<file path="src/rtl/m_mc_ctrl.sv">
// m_mc_ctrl: multi-cycle sequencing controller for the RV32I datapath.
// It steps each instruction through IF/ID/EX/MEM/WB. It drives the datapath
// write and read enables, waits on the memory ready handshakes, and supports
// a debug halt. It traps illegal opcodes and counts cycles and retired
// instructions.
//
// Ports:
//   w_clk, w_rst       clock; synchronous active-high reset
//   w_op               opcode field ir[6:0], valid from ID onward
//   w_imem_rdy         instruction memory data valid this cycle
//   w_dmem_rdy         data memory access complete this cycle
//   w_halt             debug halt request
//   r_state            FSM state (IF=0 ID=1 EX=2 MEM=3 WB=4 HALT=5)
//   w_imem_re/w_ir_we  fetch request / instruction register load
//   w_pc_we            next-PC load, high only in the retire cycle
//   w_rf_we            register file write enable
//   w_dmem_re/we       data memory read / write request
//   r_illegal          sticky illegal-opcode flag
//   r_cycle            count of non-HALT cycles
//   r_retired          count of retired instructions
module m_mc_ctrl #(
    parameter int unsigned CNT_W = 32
) (
    input  logic             w_clk,
    input  logic             w_rst,
    input  logic [6:0]       w_op,
    input  logic             w_imem_rdy,
    input  logic             w_dmem_rdy,
    input  logic             w_halt,
    output logic [2:0]       r_state,
    output logic             w_imem_re,
    output logic             w_ir_we,
    output logic             w_pc_we,
    output logic             w_rf_we,
    output logic             w_dmem_re,
    output logic             w_dmem_we,
    output logic             r_illegal,
    output logic [CNT_W-1:0] r_cycle,
    output logic [CNT_W-1:0] r_retired
);

    typedef enum logic [2:0] {
        S_IF   = 3'd0,
        S_ID   = 3'd1,
        S_EX   = 3'd2,
        S_MEM  = 3'd3,
        S_WB   = 3'd4,
        S_HALT = 3'd5
    } state_t;

    localparam logic [6:0] OP_ALU_R  = 7'b0110011;
    localparam logic [6:0] OP_ALU_I  = 7'b0010011;
    localparam logic [6:0] OP_LOAD   = 7'b0000011;
    localparam logic [6:0] OP_STORE  = 7'b0100011;
    localparam logic [6:0] OP_BRANCH = 7'b1100011;

    state_t state_q;
    logic   is_alu, is_load, is_store, is_branch;
    logic   retire_c;

    assign r_state   = state_q;
    assign is_alu    = (w_op == OP_ALU_R) || (w_op == OP_ALU_I);
    assign is_load   = (w_op == OP_LOAD);
    assign is_store  = (w_op == OP_STORE);
    assign is_branch = (w_op == OP_BRANCH);

    // Enable decode; reset suppresses everything in the same cycle so an
    // abandoned instruction never writes PC, RF or memory.
    always_comb begin
        w_imem_re = 1'b0;
        w_ir_we   = 1'b0;
        w_rf_we   = 1'b0;
        w_dmem_re = 1'b0;
        w_dmem_we = 1'b0;
        retire_c  = 1'b0;
        if (!w_rst) begin
            case (state_q)
                S_IF: begin
                    w_imem_re = 1'b1;
                    w_ir_we   = w_imem_rdy;
                end
                S_EX: retire_c = is_branch;
                S_MEM: begin
                    w_dmem_re = is_load;
                    w_dmem_we = is_store;
                    retire_c  = is_store && w_dmem_rdy;
                end
                S_WB: begin
                    w_rf_we  = 1'b1;
                    retire_c = 1'b1;
                end
                default: ;
            endcase
        end
        w_pc_we = retire_c;
    end

    // State register, sticky illegal flag and counters.
    always_ff @(posedge w_clk) begin
        if (w_rst) begin
            state_q   <= S_IF;
            r_illegal <= 1'b0;
            r_cycle   <= '0;
            r_retired <= '0;
        end else begin
            if (state_q != S_HALT) r_cycle <= r_cycle + CNT_W'(1);
            if (retire_c)          r_retired <= r_retired + CNT_W'(1);
            case (state_q)
                S_IF: begin
                    // A completing fetch wins over a simultaneous halt.
                    if (w_imem_rdy)  state_q <= S_ID;
                    else if (w_halt) state_q <= S_HALT;
                end
                S_ID: begin
                    if (is_alu || is_load || is_store || is_branch) begin
                        state_q <= S_EX;
                    end else begin
                        r_illegal <= 1'b1;
                        state_q   <= S_HALT;
                    end
                end
                S_EX: begin
                    if (is_load || is_store) state_q <= S_MEM;
                    else if (is_alu)         state_q <= S_WB;
                    else if (!is_branch) begin
                        r_illegal <= 1'b1;
                        state_q   <= S_HALT;
                    end
                end
                S_MEM: begin
                    if (w_dmem_rdy && is_load) state_q <= S_WB;
                    else if (!is_load && !is_store) begin
                        r_illegal <= 1'b1;
                        state_q   <= S_HALT;
                    end
                end
                S_HALT: begin
                    if (!r_illegal && !w_halt) state_q <= S_IF;
                end
                default: state_q <= S_IF;
            endcase
            // Retire cycle: return to fetch, or park if a halt is pending.
            if (retire_c) state_q <= w_halt ? S_HALT : S_IF;
        end
    end

endmodule

</file>
<file path="config.mk">
export PLATFORM = ihp-sg13g2
export DESIGN_NAME = m_mc_ctrl
export DESIGN_NICKNAME = d
export VERILOG_FILES = /design/src/rtl/m_mc_ctrl.sv
export SDC_FILE = /design/constraint.sdc
export NUM_CORES = 1
export LEC_CHECK = 0
export BUFFER_PORTS_ARGS = -buffer_cell sg13g2_buf_2
export CAP_MARGIN = 10
export CORE_MARGIN = 18
export CORE_UTILIZATION = 60
export DETAILED_ROUTE_END_ITERATION = 8
export PLACE_DENSITY = 0.95
export SYNTH_ARGS = -nofsm -noshare
export SYNTH_HDL_FRONTEND = slang
export SYNTH_SLANG_ARGS = --single-unit
export TNS_END_PERCENT = 5
</file>
<file path="constraint.sdc">
create_clock -name w_clk -period 3.39 [get_ports w_clk]
set_input_delay 0.5085 -clock w_clk [delete_from_list [all_inputs] [get_ports w_clk]]
set_output_delay 0.5085 -clock w_clk [all_outputs]
set_load 0.01 [all_outputs]
</file>
==> metrics list, run 1 <==
* Fraction of synthesized area in multiplexers: 0.781%
- In the global route stage, overall resource usage came out at 9.09%.
- From synthesis to final layout, the design area changed by 22.8%.
- Setup repair after global routing left no endpoint under its margin.
- Sequential cells were found to cover 47.8% of the synthesized design area.
- Critical Path Fanout Max: 8
- Top post-synthesis cells by area: sg13g2_dfrbpq_1, sg13g2_nor2_1, sg13g2_or3_1, sg13g2_o21ai_1, sg13g2_xnor2_1
- Number of gates given a new drive strength after cts: 0
- Final number of max-transition violations: 0
- Yosys reg bits: 68
* DIE HEIGHT: 144 um
* Post-layout min period: 1.95 ns
- The congestion estimate from routability-driven global placement came to 0.505.
- In this run, CTS created clock tree buffers numbering 17.
* Area fraction in compound gates after synthesis: 10.0%
* Standard-cell row count: 28
* DRC errors left: 0
* Root cell of the clock tree: sg13g2_buf_4
* Cell internal pwr: 1.51 mW
* Worst Setup End Kind: output pin
- Counting every sink on the clock net gives 68.
* Worst Path Required: 2.88 ns
- Worst hold slack across all endpoints: 0.332 ns
- VDD sags by at most 2730 uV.
- Tap cell instance count: 0
- Peak clock frequency supported by timing: 514 MHz
- Leakage dissipation: 220 nW
* Largest net degree at the start of global routing: 17
- Via count: 3431
* Wire length of the first global-routing pass: 21400 um
* Floorplan Core Area: 0.0114 mm^2
* Number of distinct library cells after synthesis: 35
- Detailed-route wire length: 13200 um
* Io pins: 86
- After Yosys synthesis, XOR and XNOR cells account for 7.91% of the synthesized area.
* Synth top area share: 47.8%
- Slew @ Worst Pin: 0.478 ns
* Power share of the clock group: 32.6%
- Later-pin clock latency in the skew report: 0.33 ns
* Fraction of the mapped netlist area in simple logic gates: 27.9%
- Half-perimeter wire length of the detailed placement result: 10300 um
* Average instance area after synthesis: 16.2 um^2
- Slowest stage delay, CP: 0.30 ns
* Violated checks: fanout limit
- Largest area contributor in the netlist: sg13g2_dfrbpq_1
- The critical path is of the register to output pin type.
- Die outline area: 0.0207 mm^2
- Starting Density: 61.2%
- After clock tree synthesis, the flow added hold-fix buffers numbering 0.
- Summed over all nets, the switching power comes to 0.306 mW.
- ANT nets after route: 0
* Leading cell types by count after synthesis: sg13g2_dfrbpq_1, sg13g2_nor2_1, sg13g2_o21ai_1, sg13g2_a21oi_1, sg13g2_nand2_1
* Die span in x: 144 um
- Quantity of I/O buffers inserted on ports: 85
- Before antenna repair, the detailed router went through 4 iterations.
* Post-detailed-route via-to-cell ratio: 5.65
* Level count of the clock H-tree: 4
- HP Class: register to register
* Sequential cell fraction of total power: 61.3%
- The largest individual stage delay along the critical path comes from the cell sg13g2_or4_1.
- In the synthesized netlist, the number of instances is 430.
* Number of max-fanout violations in the final report: 1
* Combinational family with the most area after synthesis: simple AND/OR/NAND/NOR gates
- WL per Instance: 21.7 um
- # Max-Cap Violations: 0
- Initial antenna violation count: 0
* Kind of start point of the critical path: register
- Clock edge transition at the registers on the reported setup and hold paths: 0.03 ns
* Number of antenna diodes: 0
- For flop-to-flop paths, the worst setup slack is 1.47 ns.
- Vias in the first global route: 3410
- Counting along the longest clock path gives a buffer depth of 2.
* Total Negative Setup Slacks: 0 ns
- Setup violations remaining at the end of the flow were counted as 0.
* Dominant cell type by count on the critical path: sg13g2_a21oi_1
- The post-route netlist has 18.6% of its cells at a drive strength greater than 1.
- The most used flip-flop cell after synthesis is sg13g2_dfrbpq_1.
* Area of placed instances: 0.00810 mm^2
- In this run, the combinational gates consume 6.0% of the power.
- Dividing total power by cell area gives a power density of 212 mW/mm^2.
* Total Nets Final: 609
* Number of DRC violations after detailed-routing iteration 0: 297
- For this run, the number of Yosys warnings is 1.
- Between clock sinks in the finished design, the worst skew comes to 0.00457 ns.
* Design area: 0.00856 mm^2
- Result of the run: complete, but fails checks
- The worst pin sits at a relative slew slack of 80.9%.
- Synthesized area: 0.00697 mm^2
- TritonCTS clock tree: built
- The number of setup buffers added after CTS is 0.
- By instance count, the leading cell after synthesis is sg13g2_dfrbpq_1.
* Final hold viol count: 0
- Of the available clock period, the critical path in the final layout requires 57.4%.
* Worst path cell trace: buf_1 > nor2b_1 > a21oi_1 > or4_1 > a21oi_1 > buf_2
- GRT Residual Overflow: 0
- Endpoint arrival time on the critical path: 1.44 ns
- Net switching is 16.9% of the power.
==> layout by cell type, fill, tap and decap left out, drive strengths merged <==
| cell | count |
|---|---|
| nand2b | 6 |
| a21oi | 32 |
| or3 | 24 |
| a22oi | 2 |
| or4 | 3 |
| nand3 | 22 |
| tiehi | 68 |
| nand2 | 26 |
| a21o | 1 |
| and4 | 2 |
| xnor2 | 19 |
| nor4 | 8 |
| and3 | 4 |
| nor2 | 54 |
| dfrbpq | 68 |
| nand4 | 18 |
| buf | 125 |
| and2 | 12 |
| nor3 | 13 |
| mux2 | 3 |
| nand3b | 2 |
| inv | 29 |
| or2 | 4 |
| a221oi | 4 |
| nor2b | 8 |
| o21ai | 31 |
| xor2 | 19 |
==> layout make-up <==
cell class / count / area, um^2
Tie cell: 68 / 494
Sequential cell: 68 / 3330
Multi-Input combinational cell: 317 / 3250
Clock inverter: 12 / 65.3
Fill cell: 524 / 2820
Timing Repair Buffer: 108 / 938
Clock buffer: 17 / 392
Inverter: 17 / 94.3
==> flip-flops by register name (all words and copies together) (netlist names) <==
| signal | count |
|---|---|
| r_state | 3 |
| r_cycle | 32 |
| r_retired | 32 |
| r_illegal | 1 |
==> worst paths after layout <==
path / from / end / cells past startpoint
worst max register to register: r_state[0]$_SDFFE_PP0P_ / r_retired[21]$_SDFFE_PP0P_ / 9
worst max-delay path: r_state[0]$_SDFFE_PP0P_ / w_pc_we / 6
worst min-delay path: r_illegal$_SDFFE_PP0P_ / r_illegal$_SDFFE_PP0P_ / 2
worst min register to register: r_illegal$_SDFFE_PP0P_ / r_illegal$_SDFFE_PP0P_ / 2
==> power groups by stage <==
stage                     Sequential (mW)  Clock [mW]  Combinational [mW]
after detailed placement             1.12           0               0.108
final                                1.11       0.592               0.109
after global routing                 1.11       0.643               0.123
after CTS                            1.11       0.605               0.108
after global placement               1.12           0               0.104
after floorplan                      1.12           0              0.0734
==> worst max-delay path, delay by kind of cell, from the launching register on <==
family | cells | cell delay, ns
AND/OR/NAND/NOR | 2 | 0.44
flip-flops | 1 | 0.20
buffers and inverters | 2 | 0.26
AO/OA/AOI/OAI | 2 | 0.21
==> layer usage <==
metal   up-vias  part of all wire, %  GRT usage (%)  wire length [um]
Metal5        -                    0              0                 0
Metal4        0                  4.1         0.0454               535
Metal3      116                   40           12.2              5250
Metal2     1498                   56           25.7              7370
Metal1     1817                    -              -                 -
==> kinds of logic (layout without fill, tap and decap cells) <==
kind of cell    after synthesis  count (layout)
other cells                   1              68
xor+xnor                     38              38
simple gates                206             206
buf+inv                      44             154
compound gates               70              70
mux                           3               3
flops                        68              68
==> metrics by stage <==
| step | util (%) | std cells | setup slack (ns) | power (mW) |
|---|---|---|---|---|
| finish | 75.2 | 607 | 1.44 | 1.81 |
| global placement | 71.2 | 578 | 1.27 | 1.23 |
| floorplan | - | 497 | 1.71 | 1.20 |
| detailed placement | 71.2 | 578 | 1.18 | 1.23 |
| global route | 75.2 | 607 | 1.25 | 1.88 |
| CTS | 75.2 | 607 | 1.42 | 1.83 |
No activity file was read; power rests on OpenSTA's default activity.
==> inputs of run 2 (changes only) <==
- CORE_UTILIZATION: 60 -> 56
- PLACE_DENSITY: 0.95 -> 0.9
- clock period: 3.39 -> 1.8 ns (I/O delays scaled with it)
==> run 2 against run 1 <==
The flow still finishes with violations (fanout limit). Die area rose by 5.3%. Setup slack got worse by 1.3 ns. Hold slack got worse by 0.13 ns. Global-route usage fell by 0.11 points.
==> metrics list, run 2 (synthesis gave the netlist of run 1 again) <==
- Result of the run: complete, but fails checks (unchanged).
* Violated checks: fanout limit (unchanged)
- Layout cell share with drive strength beyond 1: 19.5% (was 18.6%)
* Fraction of power spent switching nets: 17.4% (was 16.9%)
- The initial antenna violation count is 0 (unchanged).
* CP delay by family, top: buffers and inverters (was simple AND/OR/NAND/NOR gates)
* Worst Path Required: 1.53 ns (was 2.88 ns)
- Highest-count cells in the layout ignoring fill and taps: sg13g2_buf_2, sg13g2_dfrbpq_1, sg13g2_tiehi (unchanged).
- Synthesis-to-finish area growth: 24.0% (was 22.8%)
- The number of levels the H-tree was split into is 4 (unchanged).
* Clock Tree Buf Depth: 2 (unchanged)
* Portion of total power attributed to combinational logic: 6.0% (about the same)
- The filler cell count in the final layout came to 571 (was 524).
* Cell internal pwr: 2.84 mW (was 1.51 mW)
- Final estimated routing congestion in global placement: 0.512 (was 0.505)
- Clock buffers created by TritonCTS: 17 (unchanged)
- Derived from the worst setup path, the maximum achievable clock frequency is 621 MHz.
- The final-stage net count came to 617 (was 609).
- FF/Latch Area: 0.00333 mm^2 (unchanged)
- The global route total overflow is 0 (unchanged).
- The worst min-delay path category was input pin to register (was register to register).
* Number of max-fanout violations in the final report: 1 (unchanged)
- Path type of the worst setup path: register to output pin (unchanged)
- The number of DRC violations after detailed-routing iteration 0 is 337 (was 297).
- The worst-case vdd ir drop was 8860 uV (was 2730 uV).
- The data arrival time of the critical path was 1.34 ns (was 1.44 ns).
- The worst slack at placement is 0.157 ns (was 1.18 ns).
- The most repeated library cell on the critical path was sg13g2_buf_2 (was sg13g2_a21oi_1).
* Post-layout min period: 1.61 ns
- The number of maximum-capacitance constraint violations came to 0 (unchanged).
- The maximum fanout encountered on the critical timing path came to 8 (unchanged).
- The wire length of the first global-routing pass is 22100 um (was 21400 um).
- CP Buf/Inv Count: 3 (was 2)
- The area inside the core boundary came to 0.0122 mm^2 (was 0.0114 mm^2).
* Later-pin clock latency in the skew report: 0.33 ns (about the same)
* WL per Instance: 22.5 um (was 21.7 um)
- DIE HEIGHT: 148 um (was 144 um)
- The initial core utilization is 57.3% (was 61.2%).
- Of the available clock period, the critical path in the final layout requires 89.4%.
* Relative slew slack: 83.5% (was 80.9%)
* Tap cell instance count: 0 (unchanged)
* Number of antenna diodes: 0 (unchanged)
* TritonCTS clock tree: built (unchanged)
- Worst Setup End Kind: output pin (unchanged)
- The routed wire length came to 13800 um (was 13200 um).
- Metal4 layer wire length in the routed design: 546 um (was 535 um)
* Final number of max-transition violations: 0 (unchanged)
- Io pins: 86 (unchanged)
- The horizontal die dimension was 148 um (was 144 um).
- Sequential cell fraction of total power: 61.0% (was 61.3%)
* Area taken by multi-input logic gates: 0.00326 mm^2 (was 0.00325 mm^2)
* Slowest stage delay, CP: 0.24 ns (was 0.30 ns)
- Root cell of the clock tree: sg13g2_buf_4 (unchanged)
* Slew @ Worst Pin: 0.413 ns (was 0.478 ns)
* Die outline area: 0.0218 mm^2 (was 0.0207 mm^2)
* Kind of start point of the critical path: register (unchanged)
- DRC errors left: 0 (unchanged)
* Total Negative Setup Slacks: 0 ns (unchanged)
* Layout Skew: 0.00571 ns (was 0.00457 ns)
- Post-detailed-route via-to-cell ratio: 5.74 (was 5.65)
* Total of endpoints with negative setup slack in the final report: 0 (unchanged)
- Quantity of I/O buffers inserted on ports: 85 (unchanged)
* Power share of the clock group: 33.0% (was 32.6%)
* Most common library cell in the layout ignoring fill and taps: sg13g2_buf_2 (unchanged)
* TritonCTS Sinks: 68 (unchanged)
- Worst hold slack across all endpoints: 0.199 ns (was 0.332 ns)
* Detailed-routing wirelength on Metal2: 7810 um (was 7370 um)
* Standard-cell row count: 29 (was 28)
- PD cells: 398 mW/mm^2 (was 212 mW/mm^2)
- The number of global-route vias before repair is 3505 (was 3410).
- GRT Resource Usage Total: 8.98% (was 9.09%)
- Half-perimeter wire length of the detailed placement result: 10900 um (was 10300 um)
* RSZ-0062 raised after global routing: no (unchanged)
- The critical-path cell with the highest stage delay was sg13g2_or4_1 (unchanged).
- The routed length on Metal3 was 5490 um (was 5250 um).
- The count of vias placed by the detailed router came to 3528 (was 3431).
- Worst path cell trace: buf_2 > nand2b_1 > buf_1 > or4_1 > a21oi_1 > buf_2 (was buf_1 > nor2b_1 > a21oi_1 > or4_1 > a21oi_1 > buf_2).
- Largest net degree at the start of global routing: 17 (unchanged)
- The total net switching power came to 0.598 mW (was 0.306 mW).
- Final hold viol count: 0 (unchanged)
- Clock edge transition at the registers on the reported setup and hold paths: 0.03 ns (about the same)
- Leakage dissipation: 265 nW (was 220 nW)
- The first-pass iteration count of the detailed router came to 4 (unchanged).
- The count of antenna-violating nets left after detailed routing came to 0 (unchanged).
- The post-layout worst setup margin is 0.190 ns (was 1.44 ns).
[run 2: cell types whose count changed in the layout (fill, tap and decap cells not counted), sizes merged]
| cell | delta |
|---|---|
| buf | +8 |
[run 2: worst min-delay path, delay by kind of cell]
family,cells,cell delay (ns)
buf+inv,1,0.07
simple gates,1,0.05
compound gates,1,0.07
[run 2: power groups by stage]
stage / combinational, mW / clock [mW] / sequential, mW
CTS: 0.204 / 1.16 / 2.10
finish: 0.207 / 1.14 / 2.10
floorplan: 0.138 / 0 / 2.11
global placement: 0.199 / 0 / 2.12
global route: 0.232 / 1.23 / 2.10
detailed placement: 0.203 / 0 / 2.12
[run 2: repair_timing]
action / in CTS / in global routing
endpoints found under the hold margin: 0 / 0
setup endpoints to repair: 0 / 2
hold buffers: 0 / 0
setup buffers: 0 / 0
resized for setup: 0 / 2
[run 2: layer usage]
| metal | vias to the layer above | GRT usage (%) | part of all wire [%] |
|---|---|---|---|
| Metal5 | - | 0 | 0 |
| Metal4 | 0 | 0.470 | 3.9 |
| Metal3 | 117 | 12.4 | 40 |
| Metal2 | 1574 | 24.6 | 56 |
| Metal1 | 1837 | - | - |
[run 2: final cells by class]
| class | instances | area share (%) |
|---|---|---|
| inverters | 17 | 1.09 |
| clock buffers | 17 | 4.54 |
| repair buffers | 116 | 11.7 |
| multi-input cells | 317 | 37.7 |
| tie cells | 68 | 5.71 |
| flip-flops and latches | 68 | 38.6 |
| clock inverters | 12 | 0.756 |
[run 2: worst paths after layout]
path                            slack [ns]                          to                       start  cells past startpoint
worst max-delay path                  0.19                     w_pc_we     r_state[1]$_SDFFE_PP0P_                      6
worst min-delay path                  0.20     r_state[2]$_SDFFE_PP0P_                      w_halt                      3
worst max register to register        0.22  r_retired[22]$_SDFFE_PP0P_   r_retired[1]$_SDFFE_PP0P_                      7
worst min register to register        0.33  r_retired[12]$_SDFFE_PP0P_  r_retired[12]$_SDFFE_PP0P_                      2
[run 2: metrics by stage]
step	power [mW]	cell area, um^2	util [%]	instances
6_report	3.44	8640	71.1	615
2_1_floorplan	2.25	7460	-	497
4_1_cts	3.46	8630	71.0	615
5_1_grt	3.56	8640	71.1	615
3_3_place_gp	2.32	8170	67.2	586
3_5_place_dp	2.32	8170	67.2	586
==> inputs of run 3 (changes only) <==
- CELL_PAD_IN_SITES_DETAIL_PLACEMENT: unset -> 0
- CELL_PAD_IN_SITES_GLOBAL_PLACEMENT: unset -> 2
- CORE_UTILIZATION: 56 -> 36
- PLACE_DENSITY: 0.9 -> 0.89
- SLEW_MARGIN: unset -> 10
==> run 3 against run 2 <==
The run still ends with fanout limit unresolved. Clock skew increased by 0.0054 ns. Register-to-register slack improved by 0.02 ns. Power increased by 23%. Combinational power about the same. Via count fell by 5.7%. Non-clock buffer count is 2 higher. Critical path depth unchanged. Largest cell class unchanged. Core utilization fell by 23 points. Die area grew 41%. Critical path type unchanged. Largest power group unchanged.
==> metrics list, run 3 (synthesis gave the netlist of run 1 again) <==
- Result of the run: complete, but fails checks (unchanged).
- Violated checks: fanout limit (unchanged).
- Kind of start point of the critical path: register (unchanged)
- The fmax is 600 MHz (was 621 MHz).
- Post-CTS Hold Fix Bufs: 0 (unchanged)
* Path type of the worst setup path: register to output pin (unchanged)
- The total internal power was 3.50 mW (was 2.84 mW).
* Number of antenna diodes: 0 (unchanged)
* Most common library cell in the layout ignoring fill and taps: sg13g2_buf_2 (unchanged)
* Layout cell share with drive strength beyond 1: 19.3% (was 19.5%)
* Post-Layout Cell Count: 617 (was 615)
- The first-pass iteration count of the detailed router was 4 (unchanged).
* Quantity of I/O buffers inserted on ports: 85 (unchanged)
* Root cell of the clock tree: sg13g2_buf_8 (was sg13g2_buf_4)
- Level count of the clock H-tree: 4 (unchanged)
- The number of DRC violations after detailed-routing iteration 0 came to 148 (was 337).
* PD cells: 468 mW/mm^2 (was 398 mW/mm^2)
- The estimated wirelength of the detail-placed design was 10800 um (was 10900 um).
- Number of max-fanout violations in the final report: 1 (unchanged)
- The area inside the core boundary was 0.0189 mm^2 (was 0.0122 mm^2).
- The clock network fraction of total power is 45.2% (was 33.0%).
- The tap cell instance count is 0 (unchanged).
- Slew @ Worst Pin: 0.398 ns (was 0.413 ns)
- Clock Tree Buf Depth: 2 (unchanged)
* ANT nets after route: 0 (unchanged)
* Clock buffers created by TritonCTS: 17 (unchanged)
- The area of the die is 0.0307 mm^2 (was 0.0218 mm^2).
- The clock tree from TritonCTS was built (unchanged).
- The overall track demand over capacity in global routing was 6.30% (was 8.98%).
- Initial antenna violation count: 0 (unchanged)
- The number of maximum-capacitance constraint violations is 0 (unchanged).
- Largest net degree at the start of global routing: 17 (unchanged)
* Die span in x: 175 um (was 148 um)
* RSZ-0062 raised after global routing: no (unchanged)
- The post-cts gate resize count was 0 (unchanged).
* HP Class: input pin to register (unchanged)
* Clock edge transition at the registers on the reported setup and hold paths: 0.03 ns (about the same)
* WL per Instance: 22.4 um (was 22.5 um)
- Wire length of the first global-routing pass: 22300 um (was 22100 um)
* Post-layout utilization of the core: 47.7% (was 71.1%)
- Via count: 3326 (was 3528)
- The cell leakage power was 660 nW (was 265 nW).
- The logic gate share of total power was 4.9% (was 6.0%).
- The post-CTS setup buffer count was 0 (unchanged).
- The number of pins exceeding their max-slew limit in the final report came to 0 (unchanged).
- Fraction of power spent switching nets: 16.8% (was 17.4%)
* GRT Residual Overflow: 0 (unchanged)
- The total net switching power came to 0.709 mW (was 0.598 mW).
- Starting Density: 36.9% (was 57.3%)
- Final worst path period share: 92.7% (was 89.4%)
- Io pins: 86 (unchanged)
- The clock insertion delay at the later pin of the skew report is 0.30 ns (was 0.33 ns).
- Final hold viol count: 0 (unchanged)
- Detailed-route wire length: 13800 um (about the same)
- DIE HEIGHT: 175 um (was 148 um)
- The area overhead of the layout relative to synthesis is 29.3% (was 24.0%).
* DRC errors left: 0 (unchanged)
- The normalized max-slew margin came to 84.1% (was 83.5%).
- The number of global-route vias before repair is 3506 (was 3505).
* Total of endpoints with negative setup slack in the final report: 0 (unchanged)
- Total Negative Setup Slacks: 0 ns (unchanged)
- Post-detailed-route via-to-cell ratio: 5.39 (was 5.74)
* Worst Path Required: 1.53 ns (about the same)
- Worst Setup End Kind: output pin (unchanged)
- Layout Skew: 0.0111 ns (was 0.00571 ns)
* Post-layout min period: 1.67 ns (was 1.61 ns)
- The final weighted congestion in routability-driven placement is 0.502 (was 0.512).
- Endpoint arrival time on the critical path: 1.40 ns (was 1.34 ns)
- The worst-case vdd ir drop was 6610 uV (was 8860 uV).
- TritonCTS Sinks: 68 (unchanged)
- Critical Path Fanout Max: 6 (was 8)
- Total Nets Final: 619 (was 617)
- The proportion of power drawn by flip-flops and latches came to 50.0% (was 61.0%).
- Count of fill cells added during filler insertion: 1150 (was 571)
* Standard-cell row count: 36 (was 29)
- Number of placed instances, taps included: 588 (was 586)
* Highest-count cells in the layout ignoring fill and taps: sg13g2_buf_2, sg13g2_dfrbpq_1, sg13g2_tiehi (unchanged)
[run 3: power by group through the flow]
| stage | combinational (mW) | sequential (mW) | clock (mW) |
|---|---|---|---|
| 6_report | 0.205 | 2.11 | 1.90 |
| 4_1_cts | 0.206 | 2.11 | 1.94 |
| 2_1_floorplan | 0.138 | 2.11 | 0 |
| 3_3_place_gp | 0.203 | 2.12 | 0 |
| 5_1_grt | 0.232 | 2.11 | 2.01 |
| 3_5_place_dp | 0.205 | 2.12 | 0 |
[run 3: path summary, 6_finish.rpt]
path | from | endpoint | slack (ns) | cells after the start
setup / recovery | r_state[1]$_SDFFE_PP0P_ | w_pc_we | 0.13 | 6
hold / removal | w_rst | r_retired[0]$_SDFFE_PP0P_ | 0.21 | 3
setup reg to reg | r_retired[1]$_SDFFE_PP0P_ | r_retired[24]$_SDFFE_PP0P_ | 0.24 | 7
hold reg to reg | r_illegal$_SDFFE_PP0P_ | r_illegal$_SDFFE_PP0P_ | 0.32 | 2
[run 3: per-layer routing]
metal,up-vias,routed length (um),GRT usage (%)
Metal3,22,6120,9.86
Metal4,0,70,0
Metal2,1470,7620,16.1
Metal5,-,0,0
Metal1,1834,-,-
[run 3: layout make-up]
cell class	count	area, um^2	share of cell area [%]
Clock inverter	12	65.3	0.725
Inverter	17	94.3	1.05
Sequential cell	68	3330	37.0
Multi-Input combinational cell	317	3260	36.1
Clock buffer	17	749	8.32
Tie cell	68	494	5.48
Timing Repair Buffer	118	1020	11.3
[run 3: critical path, stage by stage (launching register included)]
cell	delay [ns]
sg13g2_dfrbpq_1	0.23
sg13g2_buf_1	0.15
sg13g2_nand2b_1	0.12
sg13g2_buf_1	0.15
sg13g2_or4_1	0.26
sg13g2_a21oi_1	0.10
sg13g2_buf_2	0.10
[run 3: per-stage QoR]
stage	hold slack, ns	worst slack (ns)	instance area (um^2)	total power, mW
4_1_cts	0.204	0.0972	9000	4.25
3_3_place_gp	0.298	0.214	8180	2.33
2_1_floorplan	0.305	0.414	7460	2.25
5_1_grt	0.226	0.0360	9010	4.35
3_5_place_dp	0.316	0.202	8180	2.33
6_report	0.213	0.132	9010	4.21
